===== config.mk =====
export PLATFORM = asap7
export DESIGN_NAME = fetch_unit
export DESIGN_NICKNAME = d
export VERILOG_FILES = /design/src/rtl/fetch_unit.sv
export SDC_FILE = /design/constraint.sdc
export NUM_CORES = 1
export LEC_CHECK = 0
export BUFFER_PORTS_ARGS = -buffer_cell BUFx2_ASAP7_75t_R
export CORE_MARGIN = 3
export CORE_UTILIZATION = 55
export CORNER = TC
export DETAILED_ROUTE_END_ITERATION = 8
export GPL_ROUTABILITY_DRIVEN = 0
export PLACE_DENSITY_LB_ADDON = 0.2
export SLEW_MARGIN = 30
export SYNTH_ARGS = -nofsm -noshare
export SYNTH_HDL_FRONTEND = slang
export SYNTH_SLANG_ARGS = --single-unit

===== constraint.sdc =====
# times in ps, capacitances in fF
create_clock -name clk -period 749 [get_ports clk]
set_clock_uncertainty 5 [all_clocks]
set_input_delay 187.25 -clock clk [delete_from_list [all_inputs] [get_ports clk]]
set_output_delay 187.25 -clock clk [all_outputs]
set_load 2 [all_outputs]

===== src/rtl/fetch_unit.sv =====
// IF stage: owns the PC, issues in-order imem requests, buffers returned instructions in a
// small entry FIFO and feeds the IF/ID register; a redirect flushes and kills in-flight returns.
module fetch_unit #(
    parameter int unsigned     XLEN     = 32,
    parameter logic [XLEN-1:0] RESET_PC = '0,
    parameter int unsigned     DEPTH    = 2
) (
    input  logic            clk,
    input  logic            rst,
    input  logic            stall_pc,
    input  logic            stall_if_id,
    input  logic            redirect_valid,
    input  logic [XLEN-1:0] redirect_pc,
    output logic            imem_req_valid,
    input  logic            imem_req_ready,
    output logic [XLEN-1:0] imem_req_addr,
    input  logic            imem_rsp_valid,
    input  logic [XLEN-1:0] imem_rsp_data,
    output logic            if_id_valid,
    output logic [XLEN-1:0] if_id_pc,
    output logic [XLEN-1:0] if_id_instr,
    output logic [XLEN-1:0] if_id_pc_plus4
);

    localparam int unsigned AW = $clog2(DEPTH);
    localparam int unsigned CW = AW + 1;

    logic [XLEN-1:0]  r_pc;
    logic [XLEN-1:0]  r_ent_pc    [DEPTH];
    logic [XLEN-1:0]  r_ent_instr [DEPTH];
    logic [DEPTH-1:0] r_ent_filled;
    logic [AW-1:0]    r_head;
    logic [AW-1:0]    r_tail;
    logic [AW-1:0]    r_fill;
    logic [CW-1:0]    r_count;
    logic [CW-1:0]    r_unfilled;
    logic [CW-1:0]    r_kill;
    logic             r_if_valid;
    logic [XLEN-1:0]  r_if_pc;
    logic [XLEN-1:0]  r_if_instr;
    logic [XLEN-1:0]  r_if_pc_plus4;

    logic             w_req_valid;
    logic             w_accept;
    logic             w_rsp_kill;
    logic             w_rsp_fill;
    logic             w_head_ready;
    logic             w_pop;
    logic [CW-1:0]    w_count_next;
    logic [CW-1:0]    w_unfilled_next;

    // The request side looks only at the registered count, so a full FIFO that pops this
    // cycle still issues nothing until the next one.
    assign w_req_valid  = !rst && !stall_pc && !redirect_valid && (r_count < CW'(DEPTH));
    assign w_accept     = w_req_valid && imem_req_ready;
    assign w_rsp_kill   = imem_rsp_valid && (r_kill != '0);
    assign w_rsp_fill   = imem_rsp_valid && (r_kill == '0);
    assign w_head_ready = (r_count != '0) && r_ent_filled[r_head];
    assign w_pop        = !redirect_valid && !stall_if_id && w_head_ready;

    assign w_count_next    = r_count + CW'(w_accept) - CW'(w_pop);
    assign w_unfilled_next = r_unfilled + CW'(w_accept) - CW'(w_rsp_fill);

    always_ff @(posedge clk) begin
        if (rst) begin
            r_pc          <= RESET_PC;
            r_ent_filled  <= '0;
            r_head        <= '0;
            r_tail        <= '0;
            r_fill        <= '0;
            r_count       <= '0;
            r_unfilled    <= '0;
            r_kill        <= '0;
            r_if_valid    <= 1'b0;
            r_if_pc       <= '0;
            r_if_instr    <= '0;
            r_if_pc_plus4 <= '0;
        end else if (redirect_valid) begin
            r_pc         <= redirect_pc;
            r_ent_filled <= '0;
            r_head       <= '0;
            r_tail       <= '0;
            r_fill       <= '0;
            r_count      <= '0;
            r_unfilled   <= '0;
            // Every old-path response still owed must be dropped, minus the one arriving now.
            r_kill       <= r_kill + r_unfilled - CW'(imem_rsp_valid);
            r_if_valid   <= 1'b0;
        end else begin
            if (w_accept) begin
                r_pc                 <= r_pc + XLEN'(4);
                r_ent_pc[r_tail]     <= r_pc;
                r_ent_filled[r_tail] <= 1'b0;
                r_tail               <= r_tail + AW'(1);
            end
            if (w_rsp_kill) begin
                r_kill <= r_kill - CW'(1);
            end
            if (w_rsp_fill) begin
                r_ent_instr[r_fill]  <= imem_rsp_data;
                r_ent_filled[r_fill] <= 1'b1;
                r_fill               <= r_fill + AW'(1);
            end
            if (w_pop) begin
                r_head <= r_head + AW'(1);
            end
            r_count    <= w_count_next;
            r_unfilled <= w_unfilled_next;
            if (!stall_if_id) begin
                if (w_head_ready) begin
                    r_if_valid    <= 1'b1;
                    r_if_pc       <= r_ent_pc[r_head];
                    r_if_instr    <= r_ent_instr[r_head];
                    r_if_pc_plus4 <= r_ent_pc[r_head] + XLEN'(4);
                end else begin
                    r_if_valid <= 1'b0;
                end
            end
        end
    end

    assign imem_req_valid = w_req_valid;
    assign imem_req_addr  = r_pc;
    assign if_id_valid    = r_if_valid;
    assign if_id_pc       = r_if_pc;
    assign if_id_instr    = r_if_instr;
    assign if_id_pc_plus4 = r_if_pc_plus4;

endmodule


==> results.txt, run 1 <==
----------------------------------------------------
[Route]
  Average via count per standard cell ... 7.44
  M4 wire length ... 605 µm
  Post-route DRC violation count ... 0
  Initial DRC Count ... 288
  Pre-antenna DRT Iters ... 4
  M2 Wirelength ... 1640 µm
  Number of nets with antenna violations after detailed routing ... 0
  Overall routed net length ... 4130 µm
  Vias ... 12600
  Average wire per cell in the routed design ... 2.44 µm
  DR WL M3 ... 1680 µm

[Layout]
  Final standard cell count with taps included and fillers excluded ... 1694
  Area of the multi-input gates ... 90.2 µm²
  Antenna Diode Count ... 0
  Final core utilization ... 0.628
  Area used by sequential logic in the layout ... 77.9 µm²
  Fill cells ... 1762
  Share of final-layout standard cells stronger than drive strength 1 ... 0.393
  Most common cell after layout, fill and taps aside ... DFFHQNx1
  Commonest cells after routing, fill and taps aside ... 267 x DFFHQNx1, 209 x BUFx2, 139 x INVx1
  Area Overhead vs Synth ... 11.8%
  Nets ... 1615
  Post-route cell area ... 203 µm²

[Critical path]
  Kind of end point of the critical path ... output pin
  Crit. Startpoint ... rst
  Critical setup path kind ... input port to output pin
  Length in cells of the worst reg-to-reg path ... 6
  Slack of the worst reg-to-reg path ... 244 ps
  Reg2reg end ... if_id_pc_plus4[21]$_SDFFE_PP0P_
  CP max FO ... 17
  Required time of the worst setup path ... 557 ps
  Critical Path Start Type ... input port
  Worst Path Arrival ... 344 ps

[Timing]
  Actual slew at the worst max-slew pin ... 252 ps
  Relative slew margins ... 0.213
  Max-slew violations ... 0
  Endpoints failing setup ... 0
  Final sum of negative setup slack ... 0 ps
  Unrepaired setup endpoints after global routing ... false
  Tcrit/Tclk final ... 0.716
  Final period demand of the worst path ... 536 ps
  Worst Slack Setup Final ... 213 ps
  Worst hold slack after final layout ... 52.9 ps
  Hold violation total from the final report ... 0
  Peak clock frequency supported by timing ... 1860 MHz

[Logic synthesis]
  Fraction of the mapped netlist area in compound gates ... 0.247
  Sequential fraction of the synthesis area ... 0.428
  XOR/XNOR share of the synthesized area ... 0.0402
  Leading post-synthesis cells by cell area ... DFFHQNx1 43%, AO21x1 6.4%, OA21x2 5.9%, NAND2x1 5.3%, OA211x2 5.2%
  Total of flip-flops plus latches after synthesis ... 267
  Number of nets in the synthesized netlist ... 1458
  Yosys top cell area share ... 0.428
  Post-synthesis adder-cell area fraction ... 0
  Area fraction in and, or, nand and nor cells after synthesis ... 0.208
  Syn Inst Count ... 1387
  Synth cell types ... 32
  Mean cell area of the mapped netlist ... 0.131 µm²
  Yosys warning count ... 1
  Largest family of logic cells by synthesized area ... compound AO/OA/AOI/OAI gates
  Cell taking the most area after synthesis ... DFFHQNx1
  Cell area after synthesis ... 182 µm²

[Placed design]
  Detail Placement HPWL ... 3000 µm
  DP Cell Count ... 1638
  Area after detailed placement ... 195 µm²
  Pre-CTS setup slack ... 193 ps
  Number of port buffers ... 200

[Die]
  Y dimension of the die ... 24.2 µm
  Core ar. ... 323 µm²
  Overall die width ... 24.2 µm
  Starting density of the core ... 0.562
  Total number of placement rows ... 66
  Die Area ... 585 µm²
  Top-Level Pins ... 201

[CTS]
  Clk sinks ... 267
  Maximum clock insertion buffer count ... 3
  Count of hold-fix buffers inserted at cts ... 0
  Cell at the root of the clock tree ... BUFx4
  Clock transition at the registers of the reported paths ... 15 ps
  Skew-Pair Late Insertion Delay ... 92 ps
  Cells resized by post-CTS repair ... 0
  Maximum level of the CTS H-tree ... 2
  TritonCTS clock tree ... done
  Inserted Clock Buffers ... 34
  Number of setup buffers added after CTS ... 0

[Power and ir drop]
  Power density normalized to cell area ... 5490 mW/mm²
  Switching power ... 0.277 mW
  Power Total ... 1.12 mW
  Net switching fraction of the power ... 0.248
  Internal Power ... 0.839 mW
  Worst voltage drop across the vdd grid ... 1.73 mV
  Portion of total power attributed to sequential cells ... 0.506
  Leakage power ... 188 nW
  Clk pwr share ... 0.307
  Combinational share of power ... 0.186

[Global route]
  Via count of the first global-routing pass ... 11000
  Total overflow reported by the global router ... 0
  Global-route wire length before repair ... 6220 µm
  Total track usage ... 0.0817
  Pin count of the biggest net entering global routing ... 81

[Hold path]
  Worst hold path cell count ... 1
  Path category of the worst min-delay check ... flip-flop to flip-flop
  Endpoint of the worst hold-timing path ... if_id_instr[7]$_SDFFE_PP0P_
  Worst min-delay path startpoint ... if_id_instr[7]$_SDFFE_PP0P_

[Run status]
  Run status ... finished clean

[Flow run]
  Max-capacitance violation count ... 0

----------------------------------------------------
[worst max-delay path: stages]
cell	delay [ps]
BUFx3	32
NOR2x1	58
AND3x1	37
BUFx2	24
[registers in the layout (all words and copies together) (netlist names), named ones only]
| register | flops |
|---|---|
| r_ent_pc | 64 |
| if_id_instr | 32 |
| r_kill | 2 |
| if_id_pc | 32 |
| r_count | 2 |
| r_head | 1 |
| r_fill | 1 |
| r_unfilled | 2 |
| r_ent_instr | 64 |
| if_id_pc_plus4 | 30 |
| r_ent_filled | 2 |
| if_id_valid | 1 |
| imem_req_addr | 32 |
| r_tail | 1 |
[per-layer routing]
layer  vias to the layer above  track usage
M1                        4965            -
M7                           -            0
M4                         143       0.0450
M2                        6724        0.195
M3                         766        0.138
M6                           0            0
M5                           6       0.0244
[cell type report]
class / instances / share of cell area
Sequential cell: 267 / 0.383
Timing Repair Buffer: 221 / 0.0843
Multi-Input combinational cell: 879 / 0.444
Tap cell: 132 / 0.0189
Inverter: 141 / 0.0306
Clock buffer: 53 / 0.0390
Clock inverter: 1 / 0.000359
[synth_stat cells]
library cell and n:
OR3x1 50, AOI21x1 15, INVx3 1, XNOR2x1 6
OA33x2 2, OA21x2 105, OA211x2 81, XNOR2x2 29
OR3x2 1, OR5x1 9, AO22x1 8, AO21x1 133
AO32x1 8, BUFx2 91, OAI22x1 2, DFFHQNx1 267
INVx1 140, AND3x1 18, NAND2x1 111, BUFx6f 2
AOI211x1 40, OR2x2 63, OR4x1 25, BUFx3 6
BUFx4f 1, AND2x2 46, AND5x1 1, AND4x1 2
AO221x1 4, XOR2x2 10, OAI21x1 11, NOR2x1 99
[power groups by stage]
stage | logic (mW) | clock network [mW] | registers [mW]
floorplan | 0.183 | 0 | 0.573
global placement | 0.205 | 0 | 0.577
detailed placement | 0.206 | 0 | 0.578
CTS | 0.207 | 0.347 | 0.565
global route | 0.218 | 0.361 | 0.568
finish | 0.208 | 0.343 | 0.565
[kinds of logic (layout without fill, tap and decap cells)]
logic type / Yosys count / after routing
AND/OR/NAND/NOR: 425 / 425
flip-flops: 267 / 267
buffers and inverters: 241 / 416
XOR/XNOR: 45 / 45
AO/OA/AOI/OAI: 409 / 409
[worst max path at each step]
stage / end / depth (start not counted)
4_1_cts: imem_req_valid / 4
2_1_floorplan: imem_req_valid / 4
3_5_place_dp: if_id_pc_plus4[27]$_SDFFE_PP0P_ / 8
5_1_grt: imem_req_valid / 4
3_3_place_gp: if_id_pc_plus4[27]$_SDFFE_PP0P_ / 8
6_report: imem_req_valid / 4
Note: power is estimated with default switching activity, not from simulation.
==> inputs of run 2 (changes only) <==
--- a/config.mk
+++ b/config.mk
@@ -7,7 +7,7 @@
 export LEC_CHECK = 0
 export BUFFER_PORTS_ARGS = -buffer_cell BUFx2_ASAP7_75t_R
 export CORE_MARGIN = 3
-export CORE_UTILIZATION = 55
+export CORE_UTILIZATION = 52
 export CORNER = TC
 export DETAILED_ROUTE_END_ITERATION = 8
 export GPL_ROUTABILITY_DRIVEN = 0
==> constraint.sdc (replaced) <==
# times in ps, capacitances in fF
create_clock -name clk -period 430 [get_ports clk]
set_clock_uncertainty 5 [all_clocks]
set_input_delay 107.5 -clock clk [delete_from_list [all_inputs] [get_ports clk]]
set_output_delay 107.5 -clock clk [all_outputs]
set_load 2 [all_outputs]
==> results.txt, run 2 (synthesis gave the netlist of run 1 again) <==
----------------------------------------------------
[Run status]
  Run status ... finished clean

[Layout]
  Post-route cell area ... 205 µm² (+0.80%)
  Largest registers ... r_ent_instr: 64 flops, r_ent_pc: 64 flops
  Antenna Diode Count ... 0 (unchanged)
  Commonest cells after routing, fill and taps aside ... 267 x DFFHQNx1, 206 x BUFx2, 139 x INVx1
  Area Overhead vs Synth ... 12.7%
  Most common cell after layout, fill and taps aside ... DFFHQNx1
  Nets ... 1623 (+0.50%)
  Share of final-layout standard cells stronger than drive strength 1 ... 0.398 (+0.00539)

[Route]
  Overall routed net length ... 4270 µm (+3.3%)
  Pre-antenna DRT Iters ... 4 (unchanged)
  Initial DRC Count ... 290 (+0.69%)
  Average wire per cell in the routed design ... 2.49 µm (+2.2%)
  Vias ... 12700 (+0.87%)
  Number of nets with antenna violations after detailed routing ... 0 (unchanged)
  Post-route DRC violation count ... 0 (unchanged)
  Average via count per standard cell ... 7.43 (-0.19%)

[CTS]
  Maximum level of the CTS H-tree ... 2 (unchanged)
  Inserted Clock Buffers ... 34 (unchanged)
  Maximum clock insertion buffer count ... 3 (unchanged)
  Clock transition at the registers of the reported paths ... 16 ps (+2 ps)
  Cells resized by post-CTS repair ... 0 (unchanged)
  Skew-Pair Late Insertion Delay ... 92 ps (about the same)
  TritonCTS clock tree ... done
  Clk sinks ... 267 (unchanged)
  Count of hold-fix buffers inserted at cts ... 0 (unchanged)
  Cell at the root of the clock tree ... BUFx4
  Number of setup buffers added after CTS ... 0 (unchanged)

[Timing]
  Max-slew violations ... 0 (unchanged)
  Relative slew margins ... 0.446 (+0.233)
  Unrepaired setup endpoints after global routing ... false
  Endpoints failing setup ... 0 (unchanged)
  Actual slew at the worst max-slew pin ... 177 ps (-74.7 ps)
  Hold violation total from the final report ... 0 (unchanged)
  Tcrit/Tclk final ... 0.920
  Final sum of negative setup slack ... 0 ps (unchanged)
  Final period demand of the worst path ... 396 ps
  Peak clock frequency supported by timing ... 2530 MHz
  Worst Slack Setup Final ... 34.5 ps (-178 ps)

[Critical path]
  CP max FO ... 16 (-1)
  Master of the slowest instance on the critical path ... OR5x1
  Ordered cell list for the critical path ... INVx3, OA33x2, OR5x1, OR5x1, XNOR2x2, AOI21x1
  Biggest cell delay along the critical path ... 90 ps (+32 ps)
  Length in cells of the worst reg-to-reg path ... 6 (unchanged)
  Critical Path Start Type ... flip-flop
  Required time of the worst setup path ... 501 ps (-56 ps)
  Cell occurring most often along the worst timing path ... OR5x1
  Kind of end point of the critical path ... flip-flop
  Worst Path Arrival ... 466 ps (+122 ps)
  Critical setup path kind ... flip-flop to flip-flop

[Global route]
  Total overflow reported by the global router ... 0 (unchanged)
  Pin count of the biggest net entering global routing ... 70 (-14%)
  Via count of the first global-routing pass ... 11300 (+2.6%)
  Total track usage ... 0.0807 (-0.000947)
  Global-route wire length before repair ... 6420 µm (+3.1%)

[Hold path]
  Path category of the worst min-delay check ... input port to flip-flop
  Worst hold path cell count ... 2 (+1)

[Die]
  Y dimension of the die ... 24.7 µm (+2.1%)
  Die Area ... 610 µm² (+4.3%)
  Starting density of the core ... 0.531 (-0.0308)
  Core ar. ... 342 µm² (+5.8%)
  Top-Level Pins ... 201 (unchanged)
  Total number of placement rows ... 68 (+3.0%)
  Overall die width ... 24.7 µm (+2.1%)

[Placed design]
  Pre-CTS setup slack ... 24.1 ps (-169 ps)
  Number of port buffers ... 200 (unchanged)
  Detail Placement HPWL ... 3110 µm (+3.7%)
  Area after detailed placement ... 196 µm² (+0.69%)

[Power and ir drop]
  Clk pwr share ... 0.321 (+0.014)
  Power density normalized to cell area ... 9690 mW/mm² (+76%)
  Net switching fraction of the power ... 0.249 (+0.000654)
  Switching power ... 0.494 mW (+78%)
  Portion of total power attributed to sequential cells ... 0.496 (-0.010)
  Combinational share of power ... 0.183 (-0.003)
  Worst voltage drop across the vdd grid ... 2.60 mV (+51%)
  Internal Power ... 1.49 mW (+78%)
  Leakage power ... 190 nW (+1.5%)

[Flow run]
  Max-capacitance violation count ... 0 (unchanged)

----------------------------------------------------
==> run 2: cell types whose count changed in the layout (fill, tap and decap cells not counted), moves of 3 or more <==
cell	previous run	this run
BUFx10	3	6
BUFx2	209	206
BUFx3	15	20
BUFx4f	5	11
BUFx6f	4	8
==> run 2: power by group through the flow <==
stage                     sequential [mW]  clock (mW)  combinational, mW
final                               0.985       0.638              0.362
after global routing                0.990       0.670              0.380
after CTS                           0.984       0.644              0.363
after detailed placement             1.01           0              0.361
after global placement               1.01           0              0.357
after floorplan                     0.997           0              0.318
==> run 2: through the flow <==
stage	hold slack (ps)	power, mW	utilization	cells
2_1_floorplan	51.4	1.32	-	1387
4_1_cts	27.3	1.99	0.599	1712
5_1_grt	25.1	2.04	0.599	1712
3_3_place_gp	53.0	1.36	0.573	1652
3_5_place_dp	52.8	1.37	0.573	1652
6_report	31.3	1.99	0.599	1712
==> run 2: routing by layer <==
layer  wire length [µm]  track usage
M7                    0            0
M6                    0            0
M5                  208       0.0251
M4                  559       0.0399
M3                 1770        0.139
M2                 1740        0.193
==> run 2: path summary, 6_finish.rpt <==
check | start | end | slack [ps]
worst max-delay path | flip-flop | if_id_pc_plus4[21]$_SDFFE_PP0P_ | 34
worst min-delay path | imem_rsp_data[22] | r_ent_instr[1][22]$_DFFE_PP_ | 31
worst max register to register | flip-flop | if_id_pc_plus4[21]$_SDFFE_PP0P_ | 34
worst min register to register | if_id_instr[6]$_SDFFE_PP0P_ | if_id_instr[6]$_SDFFE_PP0P_ | 53
==> run 2: cell type report <==
class	instances	area, µm²
clock buffer	59	8.72
clock inverter	1	0.0729
fill	1875	137
inverter	141	6.21
multi-input combinational	879	90.2
sequential	267	77.9
tap	136	3.97
timing repair buffer	229	17.8
==> run 2: critical path, delay by kind of cell, from the launching register on <==
family / cells / cell delay (ps)
xor+xnor: 1 / 30
flops: 1 / 79
simple gates: 2 / 155
compound gates: 2 / 67
buf+inv: 1 / 35
==> inputs of run 3 (changes only) <==
==> config.mk (replaced) <==
export PLATFORM = asap7
export DESIGN_NAME = fetch_unit
export DESIGN_NICKNAME = d
export VERILOG_FILES = /design/src/rtl/fetch_unit.sv
export SDC_FILE = /design/constraint.sdc
export NUM_CORES = 1
export LEC_CHECK = 0
export CORE_MARGIN = 3
export CORE_UTILIZATION = 57
export CORNER = TC
export DETAILED_ROUTE_END_ITERATION = 8
export DONT_BUFFER_PORTS = 1
export GPL_ROUTABILITY_DRIVEN = 0
export PLACE_DENSITY_LB_ADDON = 0.2
export SLEW_MARGIN = 30
export SYNTH_ARGS = -nofsm -noshare
export SYNTH_HDL_FRONTEND = slang
export SYNTH_SLANG_ARGS = --single-unit
export TNS_END_PERCENT = 10
==> results.txt, run 3 (synthesis gave the netlist of run 1 again) <==
----------------------------------------------------
[Power and ir drop]
  Leakage power ... 170 nW (-11%)
  Net switching fraction of the power ... 0.251 (+0.00268)
  Portion of total power attributed to sequential cells ... 0.527 (+0.031)
  Worst voltage drop across the vdd grid ... 2.59 mV (-0.37%)
  Internal Power ... 1.40 mW (-6.3%)
  Combinational share of power ... 0.185 (+0.002)
  Power Total ... 1.87 mW (-6.0%)
  Clk pwr share ... 0.288 (-0.033)
  Switching power ... 0.469 mW (-5.0%)
  Power density normalized to cell area ... 9780 mW/mm² (+0.86%)

[Die]
  Y dimension of the die ... 23.9 µm (-3.4%)
  Core ar. ... 313 µm² (-8.6%)
  Total number of placement rows ... 65 (-4.4%)
  Die Area ... 569 µm² (-6.7%)
  Overall die width ... 23.9 µm (-3.4%)
  Top-Level Pins ... 201 (unchanged)
  Starting density of the core ... 0.581 (+0.0498)

[Route]
  DR WL M3 ... 1710 µm (-2.9%)
  Pre-antenna DRT Iters ... 4 (unchanged)
  Number of nets with antenna violations after detailed routing ... 0 (unchanged)
  Average via count per standard cell ... 7.75 (+4.3%)
  Post-route DRC violation count ... 0 (unchanged)
  M4 wire length ... 575 µm (+2.9%)
  Vias ... 11900 (-6.5%)
  M2 Wirelength ... 1670 µm (-4.0%)
  Overall routed net length ... 4120 µm (-3.6%)
  Initial DRC Count ... 279 (-3.8%)
  Average wire per cell in the routed design ... 2.68 µm (+7.6%)

[Flow run]
  Max-capacitance violation count ... 0 (unchanged)

[Layout]
  Most common cell after layout, fill and taps aside ... DFFHQNx1
  Share of final-layout standard cells stronger than drive strength 1 ... 0.325 (-0.0737)
  Area used by sequential logic in the layout ... 77.9 µm² (unchanged)
  Largest registers ... r_ent_instr: 64 flops, r_ent_pc: 64 flops
  Antenna Diode Count ... 0 (unchanged)
  Post-route cell area ... 191 µm² (-6.8%)
  Nets ... 1458 (-10%)
  Area of the multi-input gates ... 90.2 µm² (unchanged)
  Commonest cells after routing, fill and taps aside ... 267 x DFFHQNx1, 139 x INVx1, 133 x AO21x1
  Fill cells ... 1625 (-13%)
  Area Overhead vs Synth ... 5.03%

[Timing]
  Hold violation total from the final report ... 0 (unchanged)
  Unrepaired setup endpoints after global routing ... false
  Final period demand of the worst path ... 394 ps (-1.47 ps)
  Tcrit/Tclk final ... 0.916 (-0.00342)
  Relative slew margins ... 0.463 (+0.0166)
  Max-slew violations ... 0 (unchanged)
  Actual slew at the worst max-slew pin ... 172 ps (-5.32 ps)
  Final sum of negative setup slack ... 0 ps (unchanged)
  Peak clock frequency supported by timing ... 2540 MHz (+0.37%)
  Endpoints failing setup ... 0 (unchanged)

[Global route]
  Total overflow reported by the global router ... 0 (unchanged)
  Total track usage ... 0.0833 (+0.00256)
  Via count of the first global-routing pass ... 10500 (-7.3%)
  Pin count of the biggest net entering global routing ... 67 (-4.3%)
  Global-route wire length before repair ... 6050 µm (-5.7%)

[CTS]
  Clk sinks ... 267 (unchanged)
  Maximum clock insertion buffer count ... 3 (unchanged)
  Cell at the root of the clock tree ... BUFx4
  Clock transition at the registers of the reported paths ... 17 ps (about the same)
  Maximum level of the CTS H-tree ... 1 (-1)
  Inserted Clock Buffers ... 31 (-8.8%)
  Number of setup buffers added after CTS ... 0 (unchanged)
  Skew-Pair Late Insertion Delay ... 105 ps (+12 ps)
  TritonCTS clock tree ... done

[Hold path]
  Path category of the worst min-delay check ... input port to flip-flop
  Worst min-delay path startpoint ... redirect_pc[7]

[Critical path]
  Biggest cell delay along the critical path ... 89 ps (-2 ps)
  Kind of end point of the critical path ... flip-flop
  Buf+Inv Stages, Crit Path ... 1 (unchanged)
  Required time of the worst setup path ... 513 ps (+12 ps)
  Worst Path Arrival ... 477 ps (+11 ps)
  Ordered cell list for the critical path ... INVx3, OA33x2, OR5x1, OR4x1, XOR2x2, OA21x2
  CP max FO ... 15 (-1)
  CP delay by family, top ... simple AND/OR/NAND/NOR gates
  Master of the slowest instance on the critical path ... OR5x1
  Critical Path Start Type ... flip-flop
  Critical setup path kind ... flip-flop to flip-flop
  Slack of the worst reg-to-reg path ... 36 ps (about the same)

[Run status]
  Run status ... finished clean

[Placed design]
  Number of port buffers ... 0 (-100%)
  Area after detailed placement ... 181 µm² (-7.5%)
  Detail Placement HPWL ... 3000 µm (-3.7%)

----------------------------------------------------
==> run 3: cell types whose count changed in the layout (fill, tap and decap cells not counted), sizes merged <==
cell and delta:
BUF -172
==> run 3: power groups by stage <==
stage / combinational (mW) / clock, mW / sequential (mW)
after floorplan: 0.318 / 0 / 0.997
after global placement: 0.332 / 0 / 1.01
after detailed placement: 0.335 / 0 / 1.01
after CTS: 0.344 / 0.545 / 0.984
after global routing: 0.361 / 0.566 / 0.990
final: 0.345 / 0.537 / 0.985
==> run 3: timing repair <==
action,4_1_cts,5_1_grt
hold endpoints to repair,68,1
hold buffers,36,1
gates resized for setup,0,0
==> run 3: final cells by class <==
| class | instances | area share |
|---|---|---|
| multi-input combinational | 879 | 0.472 |
| sequential | 267 | 0.408 |
| clock buffer | 49 | 0.0357 |
| inverter | 141 | 0.0325 |
| timing repair buffer | 67 | 0.0312 |
| tap | 130 | 0.0199 |
| clock inverter | 1 | 0.000611 |
==> run 3: worst paths after layout <==
path / cells after the start / endpoint
max: 6 / if_id_pc_plus4[25]$_SDFFE_PP0P_
min: 2 / imem_req_addr[7]$_SDFFE_PP0P_
max reg2reg: 6 / if_id_pc_plus4[25]$_SDFFE_PP0P_
min reg2reg: 1 / if_id_instr[12]$_SDFFE_PP0P_
==> run 3: metal layers <==
metal	up-vias	track usage
M1	4651	-
M2	6359	0.197
M3	711	0.146
M4	159	0.0454
M5	2	0.0201
M6	0	0
M7	-	0
==> run 3: through the flow <==
| step | setup WS, ps | utilization | cells | hold slack, ps |
|---|---|---|---|---|
| 4_1_cts | 40.2 | 0.610 | 1533 | 0.127 |
| 3_5_place_dp | 32.8 | 0.580 | 1447 | 52.8 |
| 3_3_place_gp | 32.8 | 0.580 | 1447 | 53.2 |
| 5_1_grt | 25.9 | 0.610 | 1534 | 0.689 |
| 6_report | 36.0 | 0.610 | 1534 | 8.54 |
| 2_1_floorplan | 72.4 | - | 1387 | 51.4 |
